## src/rtl/seven_seg_scanner.sv

```systemverilog
// seven_seg_scanner
//   Time-multiplexed driver for a 4-digit seven-segment display. A prescaler
//   sets how long each digit stays lit, and a 2-bit index walks the digits.
//   New contents are double-buffered. They only reach the display at a frame
//   boundary, which is the tick that ends digit 3. This keeps a frame from
//   ever showing a mix of old and new digits.
//
// Ports
//   clk          single clock, rising edge
//   reset        asynchronous, active-high
//   load         one-cycle request to capture digits_in / blank_in
//   digits_in    four hex nibbles, [3:0] = digit 0 (rightmost)
//   blank_in     per-digit blank request, bit n blanks digit n
//   anode        active-low digit enable, at most one bit low
//   digit_out    nibble of the scanned digit, for the segment decoder
//   update_ack   one-cycle pulse when captured contents become displayed
//   frame_start  one-cycle pulse when the scan wraps from digit 3 to digit 0
module seven_seg_scanner #(
    parameter int REFRESH_DIV = 100000
) (
    input  logic        clk,
    input  logic        reset,
    input  logic        load,
    input  logic [15:0] digits_in,
    input  logic [3:0]  blank_in,
    output logic [3:0]  anode,
    output logic [3:0]  digit_out,
    output logic        update_ack,
    output logic        frame_start
);

    localparam int CW = (REFRESH_DIV > 1) ? $clog2(REFRESH_DIV) : 1;
    localparam logic [CW-1:0] CNT_MAX = CW'(REFRESH_DIV - 1);

    logic [CW-1:0] cnt_q, cnt_d;
    logic [1:0]    idx_q, idx_d;
    logic [15:0]   act_dig_q, act_dig_d;
    logic [3:0]    act_blk_q, act_blk_d;
    logic [15:0]   pend_dig_q, pend_dig_d;
    logic [3:0]    pend_blk_q, pend_blk_d;
    logic          pend_vld_q, pend_vld_d;
    logic          ack_q, ack_d;
    logic          fs_q, fs_d;

    logic tick;
    logic boundary;

    always_comb begin
        tick     = (cnt_q == CNT_MAX);
        boundary = tick && (idx_q == 2'd3);

        cnt_d      = tick ? '0 : cnt_q + 1'b1;
        idx_d      = tick ? idx_q + 2'd1 : idx_q;
        act_dig_d  = act_dig_q;
        act_blk_d  = act_blk_q;
        pend_dig_d = pend_dig_q;
        pend_blk_d = pend_blk_q;
        pend_vld_d = pend_vld_q;
        ack_d      = 1'b0;
        fs_d       = boundary;

        if (boundary) begin
            // A load that lands on the boundary cycle bypasses the pending
            // buffer. It also takes priority over an older pending value.
            if (load) begin
                act_dig_d  = digits_in;
                act_blk_d  = blank_in;
                pend_vld_d = 1'b0;
                ack_d      = 1'b1;
            end else if (pend_vld_q) begin
                act_dig_d  = pend_dig_q;
                act_blk_d  = pend_blk_q;
                pend_vld_d = 1'b0;
                ack_d      = 1'b1;
            end
        end else if (load) begin
            // If several loads arrive in one frame, the last one wins.
            pend_dig_d = digits_in;
            pend_blk_d = blank_in;
            pend_vld_d = 1'b1;
        end
    end

    always_ff @(posedge clk or posedge reset) begin
        if (reset) begin
            cnt_q      <= '0;
            idx_q      <= '0;
            act_dig_q  <= '0;
            act_blk_q  <= '0;
            pend_dig_q <= '0;
            pend_blk_q <= '0;
            pend_vld_q <= 1'b0;
            ack_q      <= 1'b0;
            fs_q       <= 1'b0;
        end else begin
            cnt_q      <= cnt_d;
            idx_q      <= idx_d;
            act_dig_q  <= act_dig_d;
            act_blk_q  <= act_blk_d;
            pend_dig_q <= pend_dig_d;
            pend_blk_q <= pend_blk_d;
            pend_vld_q <= pend_vld_d;
            ack_q      <= ack_d;
            fs_q       <= fs_d;
        end
    end

    // Both outputs decode from the same registers, so they switch in the
    // same cycle. digit_out ignores blanking, and only the anode is gated.
    always_comb begin
        anode = 4'b1111;
        if (!act_blk_q[idx_q]) anode[idx_q] = 1'b0;
        digit_out   = act_dig_q[idx_q*4 +: 4];
        update_ack  = ack_q;
        frame_start = fs_q;
    end

endmodule
```

## config.mk

```make
export PLATFORM = ihp-sg13g2
export DESIGN_NAME = seven_seg_scanner
export DESIGN_NICKNAME = d
export VERILOG_FILES = /design/src/rtl/seven_seg_scanner.sv
export SDC_FILE = /design/constraint.sdc
export NUM_CORES = 1
export LEC_CHECK = 0
export ABC_AREA = 0
export BUFFER_PORTS_ARGS = -buffer_cell sg13g2_buf_4
export CORE_ASPECT_RATIO = 0.9
export CORE_MARGIN = 17
export CORE_UTILIZATION = 57
export CTS_CLUSTER_DIAMETER = 200
export DETAILED_ROUTE_END_ITERATION = 7
export GPL_TIMING_DRIVEN = 0
export PLACE_DENSITY_LB_ADDON = 0.05
export SLEW_MARGIN = 20
export SYNTH_ARGS = -nofsm -noshare
export SYNTH_HDL_FRONTEND = slang
export SYNTH_SLANG_ARGS = --single-unit
```

## constraint.sdc

```tcl
create_clock -name clk -period 2.2 [get_ports clk]
set_clock_uncertainty 0.1 [all_clocks]
set_input_delay 0.44 -clock clk [delete_from_list [all_inputs] [get_ports clk]]
set_output_delay 0.44 -clock clk [all_outputs]
set_load 0.01 [all_outputs]
```

## ihp-sg13g2_excerpts/config.mk

```make
# Excerpt of ihp-sg13g2/config.mk
# A value set with ?= is a default, which the design's own settings replace.
export DONT_USE_CELLS += \
sg13g2_lgcp_1 \
sg13g2_sighold \
sg13g2_slgcp_1 \
sg13g2_dfrbp_2
export MIN_ROUTING_LAYER    ?= Metal2
export MAX_ROUTING_LAYER    ?= Metal5
```

## ihp-sg13g2_excerpts/tech.lef

```lef
# Excerpt of ihp-sg13g2/lef/sg13g2_tech.lef
LAYER Metal2
  TYPE ROUTING ;
  DIRECTION VERTICAL ;
  PITCH 0.48 ;
  WIDTH 0.20 ;
END Metal2
LAYER Metal3
  TYPE ROUTING ;
  DIRECTION HORIZONTAL ;
  PITCH 0.42 ;
  WIDTH 0.20 ;
END Metal3
LAYER Metal4
  TYPE ROUTING ;
  DIRECTION VERTICAL ;
  PITCH 0.48 ;
  WIDTH 0.20 ;
END Metal4
LAYER Metal5
  TYPE ROUTING ;
  DIRECTION HORIZONTAL ;
  PITCH 0.42 ;
  WIDTH 0.20 ;
END Metal5
# Excerpt of ihp-sg13g2/lef/sg13g2_stdcell.lef
SITE CoreSite
  CLASS CORE ;
  SIZE 0.48 BY 3.78 ;
END CoreSite
```

## ihp-sg13g2_excerpts/setRC.tcl

```tcl
# Excerpt of ihp-sg13g2/setRC.tcl
# kohm/um and pF/um, for estimates until the routed wires are extracted.
set_layer_rc -layer Metal2 -resistance 2.53519E-03 -capacitance 1.69121E-04
set_layer_rc -layer Metal3 -resistance 1.54329E-03 -capacitance 1.82832E-04
set_layer_rc -layer Metal4 -resistance 6.31424E-04 -capacitance 1.66454E-04
set_layer_rc -layer Metal5 -resistance 6.84051E-04 -capacitance 8.57431E-05
set_wire_rc -signal -resistance 2.07259E-03 -capacitance 1.73072E-04
set_wire_rc -clock -resistance 2.48603E-03 -capacitance 1.44812E-04
```

## ihp-sg13g2_excerpts/cells.lib

```liberty
/* Parts of the Liberty data used for synthesis and timing (excerpt, values as in the source). It
   holds, for a selection of cell families, the type with the most instances after synthesis of the
   first run. Some cells of the worst setup path after synthesis of the first run are included.
   Delay tables are given for some arcs of that path. The other tables are samples, cut to their
   first index points. Everything else is left out. */
/* ihp-sg13g2/lib/sg13g2_stdcell_typ_1p20V_25C.lib */
library (sg13g2_stdcell_typ_1p20V_25C) {
  delay_model : table_lookup;
  capacitive_load_unit (1,pf);
  leakage_power_unit : "1pW";
  time_unit : "1ns";
  voltage_unit : "1V";
  nom_temperature : 25;
  nom_voltage : 1.2;
  operating_conditions (sg13g2_stdcell_typ_1p20V_25C) {
    process : 1;
    temperature : 25;
    voltage : 1.2;
  }
  power_lut_template (POWER_7x7ds1) {
    variable_1 : input_transition_time;
    variable_2 : total_output_net_capacitance;
  }
  lu_table_template (TIMING_DELAY_7x7ds1) {
    variable_1 : input_net_transition;
    variable_2 : total_output_net_capacitance;
  }
  power_lut_template (passive_POWER_7x1ds1) {
    variable_1 : input_transition_time;
  }
  cell (sg13g2_buf_8) {
    area : 23.5872;
    pin (X) {
      direction : "output";
      function : "A";
      timing () {
        related_pin : "A";
        timing_sense : positive_unate;
        timing_type : combinational;
        cell_rise (TIMING_DELAY_7x7ds1) {
          index_1 ("0.0186, 0.0966, 0.174, 0.3294, 0.6408, 1.263, 2.5074");
          index_2 ("0.001, 0.1872, 0.312, 0.5184, 0.864, 1.44, 2.4");
          values ( \
            "0.0558704, 0.128711, 0.172578, 0.244419, 0.365035, 0.565099, 0.898737", \
            "0.0936785, 0.167695, 0.211413, 0.283443, 0.403843, 0.604508, 0.938082", \
            "0.118276, 0.194256, 0.23788, 0.309986, 0.430223, 0.630608, 0.964049", \
            "0.153844, 0.234287, 0.277558, 0.348997, 0.468887, 0.668695, 1.00243", \
            "0.202884, 0.292883, 0.335451, 0.406911, 0.526009, 0.725633, 1.05896", \
            "0.269509, 0.377137, 0.419155, 0.489546, 0.608051, 0.806617, 1.13888", \
            "0.359444, 0.487487, 0.536873, 0.606497, 0.725066, 0.923544, 1.25452" \
          );
        }
      }
    }
    pin (A) {
      direction : "input";
      capacitance : 0.00856578;
      rise_capacitance : 0.00870885;
      fall_capacitance : 0.00842272;
    }
  }
  cell (sg13g2_dfrbpq_1) {
    area : 48.9888;
    cell_leakage_power : 510.516;
    pin (Q) {
      direction : "output";
      function : "IQ";
    }
    pin (CLK) {
      direction : "input";
      capacitance : 0.00276968;
      rise_capacitance : 0.00296935;
      fall_capacitance : 0.00253673;
      internal_power () {
        rise_power (passive_POWER_7x1ds1) {
          index_1 ("0.0186, 0.0966");
          values ( \
            "0.0110468, 0.0106605" \
          );
        }
      }
    }
    pin (D) {
      direction : "input";
      capacitance : 0.00141962;
      rise_capacitance : 0.00140953;
      fall_capacitance : 0.00142972;
    }
    pin (RESET_B) {
      direction : "input";
      capacitance : 0.00508666;
      rise_capacitance : 0.00509659;
      fall_capacitance : 0.00507838;
    }
    ff (IQ,IQN) {
      clear : "RESET_B'";
      clocked_on : "CLK";
      next_state : "D";
    }
  }
  cell (sg13g2_inv_1) {
    area : 5.4432;
    cell_leakage_power : 63.0032;
    pin (Y) {
      direction : "output";
      function : "!(A)";
    }
    pin (A) {
      direction : "input";
      capacitance : 0.00286745;
      rise_capacitance : 0.0029192;
      fall_capacitance : 0.00281571;
    }
  }
  cell (sg13g2_mux2_1) {
    area : 18.144;
    cell_leakage_power : 246.339;
    pin (X) {
      direction : "output";
      function : "(!S*A0)+(S*A1)";
      internal_power () {
        related_pin : "S";
        rise_power (POWER_7x7ds1) {
          index_1 ("0.0186, 0.0966, 0.174");
          index_2 ("0.001, 0.0234");
          values ( \
            "0.00907677, 0.00945737", \
            "0.00898543, 0.00934673", \
            "0.00895423, 0.00924473" \
          );
        }
      }
    }
    pin (A0) {
      direction : "input";
      capacitance : 0.00278055;
      rise_capacitance : 0.00282301;
      fall_capacitance : 0.00273808;
    }
    pin (A1) {
      direction : "input";
      capacitance : 0.00288461;
      rise_capacitance : 0.0029269;
      fall_capacitance : 0.00284232;
    }
    pin (S) {
      direction : "input";
      capacitance : 0.00505031;
      rise_capacitance : 0.00509659;
      fall_capacitance : 0.00500403;
    }
  }
  cell (sg13g2_nand3_1) {
    area : 9.072;
    cell_leakage_power : 87.1848;
    pin (Y) {
      direction : "output";
      function : "!(A*B*C)";
    }
    pin (A) {
      direction : "input";
      capacitance : 0.00287977;
      rise_capacitance : 0.00291574;
      fall_capacitance : 0.0028438;
    }
    pin (B) {
      direction : "input";
      capacitance : 0.00300949;
      rise_capacitance : 0.00311491;
      fall_capacitance : 0.00290407;
    }
    pin (C) {
      direction : "input";
      capacitance : 0.00297917;
      rise_capacitance : 0.00310025;
      fall_capacitance : 0.00285809;
    }
  }
  cell (sg13g2_nand3b_1) {
    area : 12.7008;
    pin (Y) {
      direction : "output";
      function : "!(!A_N*B*C)";
      timing () {
        related_pin : "B";
        timing_sense : negative_unate;
        timing_type : combinational;
        cell_fall (TIMING_DELAY_7x7ds1) {
          index_1 ("0.0186, 0.0966, 0.174, 0.3294, 0.6408, 1.263, 2.5074");
          index_2 ("0.001, 0.0234, 0.039, 0.0648, 0.108, 0.18, 0.3");
          values ( \
            "0.0562315, 0.19242, 0.285745, 0.439816, 0.697499, 1.12695, 1.84265", \
            "0.0810279, 0.225939, 0.319727, 0.47418, 0.73225, 1.16213, 1.87851", \
            "0.0980159, 0.25704, 0.352557, 0.507577, 0.765987, 1.19567, 1.91296", \
            "0.121287, 0.31072, 0.413477, 0.572987, 0.832639, 1.26295, 1.97972", \
            "0.153734, 0.397579, 0.516569, 0.692803, 0.964421, 1.39853, 2.11516", \
            "0.200712, 0.527741, 0.677613, 0.888549, 1.195, 1.65775, 2.38904", \
            "0.271947, 0.712413, 0.913553, 1.18291, 1.56147, 2.09513, 2.89043" \
          );
        }
      }
    }
    pin (A_N) {
      direction : "input";
      capacitance : 0.00222256;
      rise_capacitance : 0.00225252;
      fall_capacitance : 0.00219259;
    }
    pin (B) {
      direction : "input";
      capacitance : 0.00297309;
      rise_capacitance : 0.00307879;
      fall_capacitance : 0.00286738;
    }
    pin (C) {
      direction : "input";
      capacitance : 0.00298984;
      rise_capacitance : 0.00311115;
      fall_capacitance : 0.00286853;
    }
  }
  cell (sg13g2_nor2_1) {
    area : 7.2576;
    cell_leakage_power : 82.9235;
    pin (Y) {
      direction : "output";
      function : "!(A+B)";
    }
    pin (A) {
      direction : "input";
      capacitance : 0.00304068;
      rise_capacitance : 0.00301218;
      fall_capacitance : 0.00306918;
    }
    pin (B) {
      direction : "input";
      capacitance : 0.00291906;
      rise_capacitance : 0.00299277;
      fall_capacitance : 0.00284534;
    }
  }
  cell (sg13g2_nor3_2) {
    area : 16.3296;
    pin (Y) {
      direction : "output";
      function : "!(A+B+C)";
      timing () {
        related_pin : "A";
        timing_sense : negative_unate;
        timing_type : combinational;
        cell_rise (TIMING_DELAY_7x7ds1) {
          index_1 ("0.0186, 0.0966, 0.174, 0.3294, 0.6408, 1.263, 2.5074");
          index_2 ("0.001, 0.0468, 0.078, 0.1296, 0.216, 0.36, 0.6");
          values ( \
            "0.0698204, 0.274513, 0.411829, 0.638429, 1.01783, 1.65016, 2.70379", \
            "0.0948904, 0.301871, 0.439684, 0.66699, 1.04692, 1.67923, 2.73304", \
            "0.109775, 0.323608, 0.461461, 0.688967, 1.06903, 1.70201, 2.75691", \
            "0.128533, 0.362803, 0.502901, 0.731004, 1.11134, 1.74478, 2.79978", \
            "0.149125, 0.428172, 0.57874, 0.814054, 1.19694, 1.83053, 2.88534", \
            "0.168562, 0.527175, 0.698296, 0.957682, 1.35908, 2.00138, 3.05584", \
            "0.199321, 0.666973, 0.881741, 1.18385, 1.63132, 2.31513, 3.39595" \
          );
        }
      }
    }
    pin (A) {
      direction : "input";
      capacitance : 0.00575969;
      rise_capacitance : 0.00569391;
      fall_capacitance : 0.00582547;
    }
    pin (B) {
      direction : "input";
      capacitance : 0.0057518;
      rise_capacitance : 0.00575015;
      fall_capacitance : 0.00575344;
    }
    pin (C) {
      direction : "input";
      capacitance : 0.00557185;
      rise_capacitance : 0.00574315;
      fall_capacitance : 0.00540054;
    }
  }
}
```

# Word-level counts from Yosys, hierarchy flattened
# Cells that the tools add are included.
# word_totals
inputBits,23
output_inout_bits,10
word_cells,39
ff_bits,62
# classes
n_lt_le_gt_ge,2
n_shift,1
bitwise,2
eq_ne,2
addsub,2
n_reduce_logical,6
n_mux,15
# op_table
op,count
$mux 16,2
$add 17x1->17 const B,1
$eq 17x17->1 const B,1
$mux 17,1
$shiftx 16x5->4,1
$mux 4,3
$mux 1,7
$not 4->4,1
$reduce_and 2->1,2
$reduce_bool 2->1,2
$lt 2x3->1 const B,1
$add 2x1->2 const B,1
$bmux 1 s2,1
$demux 1 s2,1
$eq 2x2->1 const B,1
$ge 2x1->1 const B,1
$logic_and 1x1->1,2
$not 1->1,1

# Longest topological paths before layout
# Gate-level depths: netlist of the first run.
# depth
word_depth,6
mapped_depth,7
ltp_nobuf,5

# Least setup slack after synthesis of the first run
# OpenSTA, ideal clock, no wires.
# synth_timing
path_kind,register -> register
from,register cnt_q[0]
to,register pend_blk_q[0]
path_stages_with_launch,7
synth_period_minus_slack_ns,1.334
t_arrival_ns,1.113
path_slack_ns,0.866
path_buffers,1
setup_time_ns,0.122
required_ns,1.978
cell_sequence,dfrbpq_1 -> and4_1 -> nand3b_1 -> nor3_2 -> nand2b_1 -> buf_8 -> mux2_1
# synth_via
elab_chain_cells,4
# synth_rtl
element,line_no,text
"start, declared",35,"logic [CW-1:0] cnt_q, cnt_d;"
"start signal, assigned",96,cnt_q <= cnt_d;
$eq 17x17->1,49,tick = (cnt_q == CNT_MAX);
$logic_and 1x1->1,50,boundary = tick && (idx_q == 2'd3);
$not 1->1 (no line),-,
$reduce_and 2->1 (no line),-,
"end signal, assigned",101,pend_blk_q <= pend_blk_d;
"end, declared",40,"logic [3:0] pend_blk_q, pend_blk_d;"
# No other way between the ends.
# A chain may end at the register's enable or synchronous reset.

# Final worst setup path of the first run
# layout_timing
from,register idx_q[1]
to,register act_dig_q[10]
# layout_via
elab_chain_cells,3
# layout_rtl
element,line_no,text
"start, declared",36,"logic [1:0] idx_q, idx_d;"
"start signal, assigned",97,idx_q <= idx_d;
$eq 2x2->1,50,
$logic_and 1x1->1,50,
net boundary,46,logic boundary;
$reduce_and 2->1 (no line),-,
"end signal, assigned",98,act_dig_q <= act_dig_d;
"end, declared",37,"logic [15:0] act_dig_q, act_dig_d;"
# The timed path passes the listed nets, and every way through them passes these cells.

# Use of the excerpt's cells after synthesis of the first run
# synth_cells_by_type
cell_type,count,total_area_um2
dfrbpq_1,62,3037.3
nor2_1,40,290.3
mux2_1,21,381.0
nand3_1,20,181.4
inv_1,19,103.4
buf_8,2,47.2
nor3_2,2,32.7
nand3b_1,2,25.4
other types (20),120,1360.8
all cells,288,5459.5

# Slew, load and delay along the worst setup path after synthesis of the first run
# OpenSTA, ideal clock, no wires.
# synth_launch
path_kind,register -> register
launch_clk_at_ns,0.0000
# synth_arcs
cell_type,arc,edge_in_out,input_transition_ns,output_load_pF,cell_delay_ns
dfrbpq_1,CLK -> Q,rise -> rise,0.0000,0.0200,0.2025
and4_1,B -> X,rise -> rise,0.0900,0.0082,0.1814
nand3b_1,B -> Y,rise -> fall,0.0591,0.0203,0.1902
nor3_2,A -> Y,fall -> rise,0.1910,0.0072,0.1412
nand2b_1,A_N -> Y,rise -> rise,0.1039,0.0174,0.1359
buf_8,A -> X,rise -> rise,0.0932,0.0510,0.1119
mux2_1,S -> X,rise -> fall,0.0414,0.0014,0.1496
# synth_capture
t_arrival_ns,1.1127
required_ns,1.9783
path_slack_ns,0.8656

==> impl_metrics.py, run 1 <==
metrics = {
    "routing": {
        "drcViolationCount": 0,
        "wirelength_mm": 9.47,
        "drt-pass1-iter-count": 4,
        "antenna_left": 0,
        "wire_per_inst_um": 26.2,
        "first_iter_violations": 187,
        "vias_per_cell": 6.26,
        "via_count": 2265,
    },
    "global_routing": {
        "grt_max_degree": 17,
        "grtUsageTotal_pct": 8.04,
        "overflow": 0,
        "grt_pass1_vias": 2450,
        "grt_pass1_wl_mm": 15.3,
        "antenna_found_initial": 0,
    },
    "clocking": {
        "clock_path_buffers": 2,
        "cts_sinks": 62,
        "worstSkewPairLatency_ns": 0.33,
        "clk_pin_slew_worst_paths_ns": 0.03,
        "clockRootBuffer": "buf_4",
        "cts_tree": "built",
        "cts_hold_buffers": 0,
        "ctsResizeCount": 0,
        "h-tree-depth": 4,
        "postCtsSetupBuffers": 0,
        "cts_buffers": 17,
    },
    "job": {
        "cap_violations": 0,
    },
    "timing": {
        "slew-limit-headroom_pct": 85.9,
        "final-hold-violation-count": 0,
        "finalSetupViolCount": 0,
        "rsz0062_at_grt": "no",
        "worstMarginPinSlew_ns": 0.355,
        "period_share_pct": 89.8,
        "fmax_mhz": 506,
        "holdWs_ns": 0.189,
        "min_period_ns": 1.98,
        "report.final.slew_viol_count": 0,
        "drv_fanout": 1,
    },
    "power": {
        "p_per_area_nw_per_um2": 387,
        "p_leak_uw": 0.219,
        "ir_drop_uv": 3180,
        "p_total_uw": 2510,
    },
    "critical_path": {
        "arrival_ns": 2.07,
        "worstSetupStartpointType": "flop",
        "path_class": "reg -> reg",
        "required_ns": 2.30,
        "timing.rr.end": "act_dig_q[10]",
        "critPathCapture": "act_dig_q[10]",
        "r2r_start": "idx_q[1]",
        "end_kind": "flop",
        "rr_worst_depth": 10,
        "ff2ff_setup_slack_ns": 0.22,
        "critPathLaunch": "idx_q[1]",
        "crit_fanout": 8,
    },
    "floorplanning": {
        "boundaryPins": 33,
        "dieHeight_um": 127,
        "dieArea_sq_um": 17400,
        "taps": 0,
        "core_sq_um": 9320,
        "start_util_pct": 58.6,
        "rows": 24,
        "chipWidth_um": 137,
    },
    "finish": {
        "nets": 385,
        "layout_common_cells": "62 x dfrbpq_1, 40 x nor2_1, 32 x buf_1, 32 x buf_4",
        "antenna_cells": 0,
        "fin_area_sq_um": 6490,
        "drive_above_1_share_pct": 16.6,
        "synthToLayoutAreaGrowth_pct": 18.8,
        "layout_commonest_cell": "dfrbpq_1",
    },
    "place": {
        "hpwl_mm": 7.31,
        "gp_congestion": 0.472,
        "port_buffers": 31,
        "dpl_cell_area_sq_um": 6080,
    },
    "hold_path": {
        "hold_class": "reg -> reg",
        "hold_start": "cnt_q[3]",
    },
    "yosys": {
        "syn_area_sq_um": 5460,
        "ys_ff_latch": 62,
        "syn_area_per_cell_sq_um": 19.0,
        "yosysWarnings": 1,
        "ys_types": 28,
        "synth_cells": 288,
        "synth-seq-area-share_pct": 55.6,
        "syn-num-nets": 311,
    },
    "run_status": {
        "violations": "fanout limit",
        "status": "finished with violations",
    },
}
-- sequential cells by signal (all words and copies together) (netlist names) --
name,cells
act_blk_q,4
act_dig_q,16
cnt_q,17
frame_start,1
idx_q,2
pend_blk_q,4
pend_dig_q,16
pend_vld_q,1
update_ack,1
-- cells by family (layout without fill, tap and decap cells) --
kind of cell / Yosys count / count (layout) / synth area share (%)
xor gates and xnor gates: 16 / 16 / 4.25
DFF: 62 / 62 / 55.6
AOI/OAI and AO/OA: 36 / 36 / 6.51
muxes: 25 / 25 / 9.77
and+or+nand+nor: 115 / 115 / 19.2
buffers and inverters: 34 / 108 / 4.65
-- how the worst min path moves through the flow --
stage	end	slack [ns]	cells past startpoint
detailed placement	cnt_q[14]	0.18	1
global route	pend_dig_q[7]	0.18	2
global placement	cnt_q[14]	0.18	1
floorplan	cnt_q[14]	0.17	1
CTS	pend_dig_q[0]	0.19	2
finish	cnt_q[3]	0.19	1
-- critical path, stage by stage (launching register included) --
cell      delay [ns]
dfrbpq_1        0.17
buf_2           0.08
buf_1           0.27
nand2_1         0.21
or3_1           0.21
nor3_2          0.10
buf_2           0.12
buf_1           0.17
buf_2           0.13
buf_1           0.17
a21oi_1         0.11
-- Yosys cell counts --
master	number	area (sq um)
nand2b_1	9	81.6
mux2_1	21	381
nor2_1	40	290
nor3_1	2	18.1
buf_1	8	58.1
mux4_1	4	152
nor3_2	2	32.7
xor2_1	5	72.6
buf_2	5	45.4
nand2_1	11	79.8
nand4_1	13	142
nand3b_1	2	25.4
or2_1	2	18.1
and4_1	3	43.5
nand3_1	20	181
a221oi_1	5	72.6
nor2_2	1	10.9
inv_1	19	103
o21ai_1	17	154
and2_1	4	36.3
a22oi_1	1	10.8
buf_8	2	47.2
a21oi_1	13	118
nor4_2	2	43.5
or3_1	2	25.4
dfrbpq_1	62	3040
nor2b_1	2	18.1
xnor2_1	11	160
-- cell type report --
cell class | instances | area, sq um
plain buffers | 15 | 151
clock buffers | 17 | 392
clock inverters | 2 | 10.9
fillers | 438 | 2830
inverters | 19 | 103
multi-input cells | 192 | 2170
flip-flops and latches | 62 | 3040
repair buffers | 55 | 624
-- routing by layer --
metal	global-route usage (%)	vias to the layer above	wire length [um]
Metal1	-	1203	-
Metal2	19.5	1017	4800
Metal3	13.3	43	4450
Metal4	0.194	2	214
Metal5	0	-	8
-- stage by stage --
step	std cells	setup TNS [ns]	utilization [%]	setup WS, ns
2_1_floorplan	288	0	-	0.365
3_3_place_gp	319	-5.47	63.4	-0.0969
3_5_place_dp	343	0	65.3	0.201
4_1_cts	362	0	69.6	0.194
5_1_grt	362	0	69.6	0.0308
6_report	362	0	69.6	0.224
-- report_power, final --
group          switching [uW]  internal [uW]
Sequential               14.8           1530
Clock                     307            549
Combinational            53.0           58.3
Total                     375           2130
Note: power is estimated with default switching activity, not from simulation.
==> run 2, diff against run 1 <==
- PLACE_DENSITY_LB_ADDON: 0.05 -> 0.08
==> run 2 against run 1 <==
  * The run still ends with fanout limit unresolved
  * Critical path type unchanged
  * Hold slack gained 0.0041 ns
  * Sequential share of layout area is 0.052 points higher
  * Via count grew 2.0%
  * Die area is the same
  * Worst setup slack lost 0.041 ns
  * Power increased by 0.16%
  * Sequential cell count unchanged
  * Fmax down 2.0%
  * Global-route usage up 0.26 points
  * Routed wire length increased by 2.5%
==> impl_metrics.py, run 2 (synthesized netlist as in run 1, its figures left out) <==
metrics = {
    "power": {
        "clock_power_share_pct": 34.2,
        "p_leak_uw": 0.223,
        "pwr-share-comb_pct": 4.5,
        "seqPwrFrac_pct": 61.3,
        "ir_drop_uv": 5090,
        "intPower_uw": 2130,
        "p_per_area_nw_per_um2": 388,
        "p_sw_uw": 380,
        "power.share.switching_pct": 15.1,
        "p_total_uw": 2510,
    },
    "timing": {
        "min_period_ns": 2.02,
        "drv_fanout": 1,
        "rsz0062_at_grt": "no",
        "report.final.slew_viol_count": 0,
        "fmax_mhz": 496,
        "finalSetupViolCount": 0,
        "holdWs_ns": 0.193,
        "final-hold-violation-count": 0,
        "slew-limit-headroom_pct": 85.1,
        "tns_ns": 0,
        "period_share_pct": 91.7,
        "worstMarginPinSlew_ns": 0.374,
    },
    "floorplanning": {
        "chipWidth_um": 137,
        "boundaryPins": 33,
        "rows": 24,
        "dieArea_sq_um": 17400,
        "core_sq_um": 9320,
        "start_util_pct": 58.6,
        "taps": 0,
        "dieHeight_um": 127,
    },
    "finish": {
        "largest_register": "cnt_q",
        "reg_top3": "cnt_q x17, act_dig_q x16, pend_dig_q x16",
        "utilization_pct": 69.5,
        "synthToLayoutAreaGrowth_pct": 18.7,
        "nets": 384,
        "largest_reg_flops": 17,
        "layout_common_cells": "62 x dfrbpq_1, 40 x nor2_1, 32 x buf_4",
        "antenna_cells": 0,
        "multi_input_area_sq_um": 2170,
        "fillers": 425,
        "register_area_sq_um": 3040,
        "drive_above_1_share_pct": 16.6,
        "layout_commonest_cell": "dfrbpq_1",
    },
    "run_status": {
        "violations": "fanout limit",
        "status": "finished with violations",
    },
    "global_routing": {
        "grt_pass1_wl_mm": 16.0,
        "grtUsageTotal_pct": 8.30,
        "grt_pass1_vias": 2529,
        "overflow": 0,
        "grt_max_degree": 17,
        "antenna_found_initial": 0,
    },
    "clocking": {
        "clockRootBuffer": "buf_4",
        "cts_sinks": 62,
        "postCtsSetupBuffers": 0,
        "clk_pin_slew_worst_paths_ns": 0.03,
        "clock_path_buffers": 2,
        "cts_tree": "built",
        "cts_hold_buffers": 0,
        "h-tree-depth": 4,
        "cts_buffers": 17,
        "ctsResizeCount": 0,
        "worstSkewPairLatency_ns": 0.33,
    },
    "routing": {
        "wire_per_inst_um": 26.9,
        "vias_per_cell": 6.40,
        "antenna_left": 0,
        "wirelength_mm": 9.71,
        "first_iter_violations": 120,
        "drt-pass1-iter-count": 4,
        "via_count": 2311,
        "drcViolationCount": 0,
    },
    "hold_path": {
        "hold_class": "reg -> reg",
        "hold_depth": 1,
    },
    "critical_path": {
        "arrival_ns": 2.12,
        "crit_fanout": 8,
        "ff2ff_setup_slack_ns": 0.18,
        "end_kind": "flop",
        "required_ns": 2.30,
        "path_class": "reg -> reg",
        "rr_worst_depth": 10,
        "worstSetupStartpointType": "flop",
    },
    "place": {
        "gp_congestion": 0.481,
        "port_buffers": 31,
        "hpwl_mm": 7.43,
    },
    "job": {
        "cap_violations": 0,
    },
}
==> run 2: changes by cell type in the layout (fill, tap and decap cells not counted) <==
| cell | change |
|---|---|
| buf_1 | -1 |
==> run 2: final timing paths <==
kind	to	start
setup / recovery	act_dig_q[9]	idx_q[1]
hold / removal	cnt_q[8]	cnt_q[8]
setup reg to reg	act_dig_q[9]	idx_q[1]
hold reg to reg	cnt_q[8]	cnt_q[8]
max in group asynchronous	act_dig_q[7]	reset
min in group asynchronous	update_ack	reset
==> run 2: per-stage QoR <==
stage	setup slack (ns)	instances	instance area, sq um
after floorplan	0.365	288	5460
after global placement	-0.0940	319	5910
after detailed placement	0.228	342	6080
after CTS	0.222	361	6480
after global routing	0.00660	361	6480
final	0.183	361	6480
==> run 2: layout make-up <==
type                    count  area share (%)
plain buffers              15            2.32
clock buffers              17            6.05
inverters                  19            1.60
repair buffers             54            9.52
flip-flops and latches     62            46.9
clock inverters             2           0.168
multi-input cells         192            33.5
==> run 2: layer usage <==
| layer | vias to the layer above | routed length, um | GRT usage (%) |
|---|---|---|---|
| Metal1 | 1201 | - | - |
| Metal2 | 1056 | 4870 | 20.2 |
| Metal3 | 54 | 4600 | 13.9 |
| Metal4 | 0 | 242 | 0 |
| Metal5 | - | 0 | 0 |
==> run 2: power by group through the flow <==
| stage | Sequential, uW | Clock (uW) | Combinational (uW) |
|---|---|---|---|
| finish | 1540 | 860 | 112 |
| global route | 1540 | 923 | 123 |
| CTS | 1540 | 870 | 113 |
| detailed placement | 1550 | 0 | 111 |
| global placement | 1560 | 0 | 101 |
| floorplan | 1550 | 0 | 65.8 |
==> run 2: worst max-delay path: stages (launching register included) <==
cell and delay (ns):
dfrbpq_1 0.17, buf_2 0.07, buf_1 0.29, nand2_1 0.21, or3_1 0.21, nor3_2 0.10, buf_2 0.13, buf_1 0.19
buf_2 0.14, buf_1 0.18, a21oi_1 0.10
==> run 3, diff against run 2 <==
- ABC_AREA: 0 -> 1
==> run 3 against run 2 <==
  * The flow still finishes with violations (fanout limit)
  * Final area fell by 5.7%
  * Clock power fell by 1%
  * Count of clock-buffer cells in the layout did not move
  * Routed wire length fell by 14%
  * Non-clock buffer count fell by 7
==> impl_metrics.py, run 3 <==
metrics = {
    "place": {
        "placed_cells": 329,
        "dpl_cell_area_sq_um": 5710,
        "gp_congestion": 0.475,
        "hpwl_mm": 6.45,
        "port_buffers": 31,
    },
    "clocking": {
        "cts_hold_buffers": 0,
        "postCtsSetupBuffers": 0,
        "worstSkewPairLatency_ns": 0.33,
        "ctsResizeCount": 0,
        "cts_sinks": 62,
        "cts_buffers": 17,
        "h-tree-depth": 4,
        "cts_tree": "built",
        "clockRootBuffer": "buf_4",
        "clk_pin_slew_worst_paths_ns": 0.03,
        "clock_path_buffers": 2,
    },
    "job": {
        "cap_violations": 0,
    },
    "global_routing": {
        "grt_use_metal2_pct": 18.2,
        "grt_busiest_layer": "Metal2",
        "grt_pass1_vias": 2257,
        "gr-usage-metal3_pct": 12.4,
        "grt_pass1_wl_mm": 13.6,
        "grtUsageTotal_pct": 7.51,
        "overflow": 0,
        "antenna_found_initial": 0,
        "grt_max_degree": 17,
        "grtUsagemetal4_pct": 0,
    },
    "timing": {
        "final-hold-violation-count": 0,
        "drv_fanout": 1,
        "slew-limit-headroom_pct": 88.8,
        "rsz0062_at_grt": "no",
        "period_share_pct": 80.3,
        "fmax_mhz": 566,
        "report.final.slew_viol_count": 0,
        "min_period_ns": 1.77,
        "worstMarginPinSlew_ns": 0.282,
        "holdWs_ns": 0.177,
        "finalSetupViolCount": 0,
    },
    "finish": {
        "layout_commonest_cell": "dfrbpq_1",
        "fillers": 412,
        "multi_input_area_sq_um": 1900,
        "reg_top3": "cnt_q x17, act_dig_q x16, pend_dig_q x16",
        "fin_area_sq_um": 6110,
        "drive_above_1_share_pct": 15.8,
        "utilization_pct": 70.7,
        "register_area_sq_um": 3040,
        "synthToLayoutAreaGrowth_pct": 19.4,
        "largest_register": "cnt_q",
        "stdcell_count": 348,
        "layout_common_cells": "62 x dfrbpq_1, 32 x buf_4, 31 x nand2_1, 31 x buf_1, 25 x o21ai_1",
        "nets": 371,
        "largest_reg_flops": 17,
        "antenna_cells": 0,
    },
    "power": {
        "p_per_area_nw_per_um2": 412,
        "p_sw_uw": 361,
        "ir_drop_uv": 3140,
        "seqPwrFrac_pct": 61.8,
        "p_leak_uw": 0.196,
        "clock_power_share_pct": 33.7,
        "power.share.switching_pct": 14.3,
        "p_total_uw": 2520,
        "pwr-share-comb_pct": 4.5,
        "intPower_uw": 2160,
    },
    "routing": {
        "wire_per_inst_um": 23.9,
        "wirelength_mm": 8.32,
        "drcViolationCount": 0,
        "vias_per_cell": 6.11,
        "drt-pass1-iter-count": 4,
        "via_count": 2128,
        "first_iter_violations": 84,
        "antenna_left": 0,
    },
    "floorplanning": {
        "dieArea_sq_um": 16600,
        "core_sq_um": 8640,
        "start_util_pct": 59.3,
        "rows": 23,
        "dieHeight_um": 124,
        "taps": 0,
        "chipWidth_um": 134,
        "boundaryPins": 33,
    },
    "yosys": {
        "ys_types": 23,
        "syn_area_sq_um": 5120,
        "yosys.cell_count.top_type": "dfrbpq_1",
        "syn_area_per_cell_sq_um": 18.3,
        "netlist_top_cells_area": "dfrbpq_1 59%, mux2_1 7.1%, o21ai_1 4.4%",
        "synth_flop_cell": "dfrbpq_1",
        "yosys.area.top_type": "dfrbpq_1",
        "synth-seq-area-share_pct": 59.3,
        "yosysWarnings": 1,
        "synth_commonest_cells": "62 x dfrbpq_1, 31 x nand2_1, 25 x o21ai_1, 24 x nor2b_1, 21 x a21oi_1",
        "ys_ff_latch": 62,
        "yosysTopAreaCellShare_pct": 59.3,
        "syn-num-nets": 302,
        "synth_cells": 279,
    },
    "critical_path": {
        "crit_fanout": 8,
        "worstSetupStartpointType": "flop",
        "end_kind": "flop",
        "required_ns": 2.29,
        "path_class": "reg -> reg",
        "arrival_ns": 1.86,
    },
    "run_status": {
        "violations": "fanout limit",
        "status": "finished with violations",
    },
    "hold_path": {
        "hold_class": "reg -> reg",
    },
}
-- run 3: cell count changes in the layout (fill, tap and decap cells not counted), moves of 6 or more --
cell | before | now
nand3_1 | 20 | 5
nand2_1 | 11 | 31
o21ai_1 | 17 | 25
nor2b_1 | 2 | 24
nand4_1 | 13 | 7
nor2_1 | 40 | 17
a21oi_1 | 13 | 21
-- run 3: stage by stage --
stage / setup TNS [ns] / setup WS (ns)
global route: 0 / 0.214
global placement: -2.81 / -0.0599
detailed placement: 0 / 0.466
CTS: 0 / 0.437
floorplan: 0 / 0.365
finish: 0 / 0.434
-- run 3: layer usage --
metal	wire [um]	vias to the layer above
Metal1	-	1133
Metal2	4310	966
Metal3	3870	29
Metal4	137	0
Metal5	0	-
-- run 3: power groups by stage --
stage	clock network, uW	registers [uW]	logic [uW]
after floorplan	0	1570	69.2
after global placement	0	1570	103
after detailed placement	0	1570	113
after CTS	863	1560	114
after global routing	913	1560	124
final	850	1560	113
-- run 3: cell families after synthesis --
kind of cell	count (synthesis)	synth area share [%]
simple gates	108	18.5
buf+inv	30	3.62
flops	62	59.3
compound gates	52	9.43
xor+xnor	7	1.99
mux	20	7.09
-- run 3: critical path: stages (launching register included) --
cell      delay (ns)
dfrbpq_1        0.18
inv_1           0.08
nor4_1          0.22
nand4_1         0.25
inv_1           0.17
nand3b_1        0.10
buf_1           0.11
buf_1           0.11
buf_1           0.16
o21ai_1         0.13
-- run 3: worst paths after layout --
check                         start      endpoint  slack (ns)  cells past startpoint
setup / recovery           cnt_q[4]  act_dig_q[0]        0.43                      9
hold / removal             cnt_q[0]      cnt_q[0]        0.18                      1
setup reg to reg           cnt_q[4]  act_dig_q[0]        0.43                      9
hold reg to reg            cnt_q[0]      cnt_q[0]        0.18                      1
max in group asynchronous     reset      cnt_q[3]        1.05                      5
min in group asynchronous     reset      idx_q[1]        0.41                      3
-- run 3: area by class of cell --
class | instances | share of cell area [%]
buffer | 12 | 1.43
clock buffer | 17 | 6.42
clock inverter | 2 | 0.178
inverter | 18 | 1.60
multi-input combinational | 187 | 31.0
sequential | 62 | 49.7
timing repair buffer | 50 | 9.62
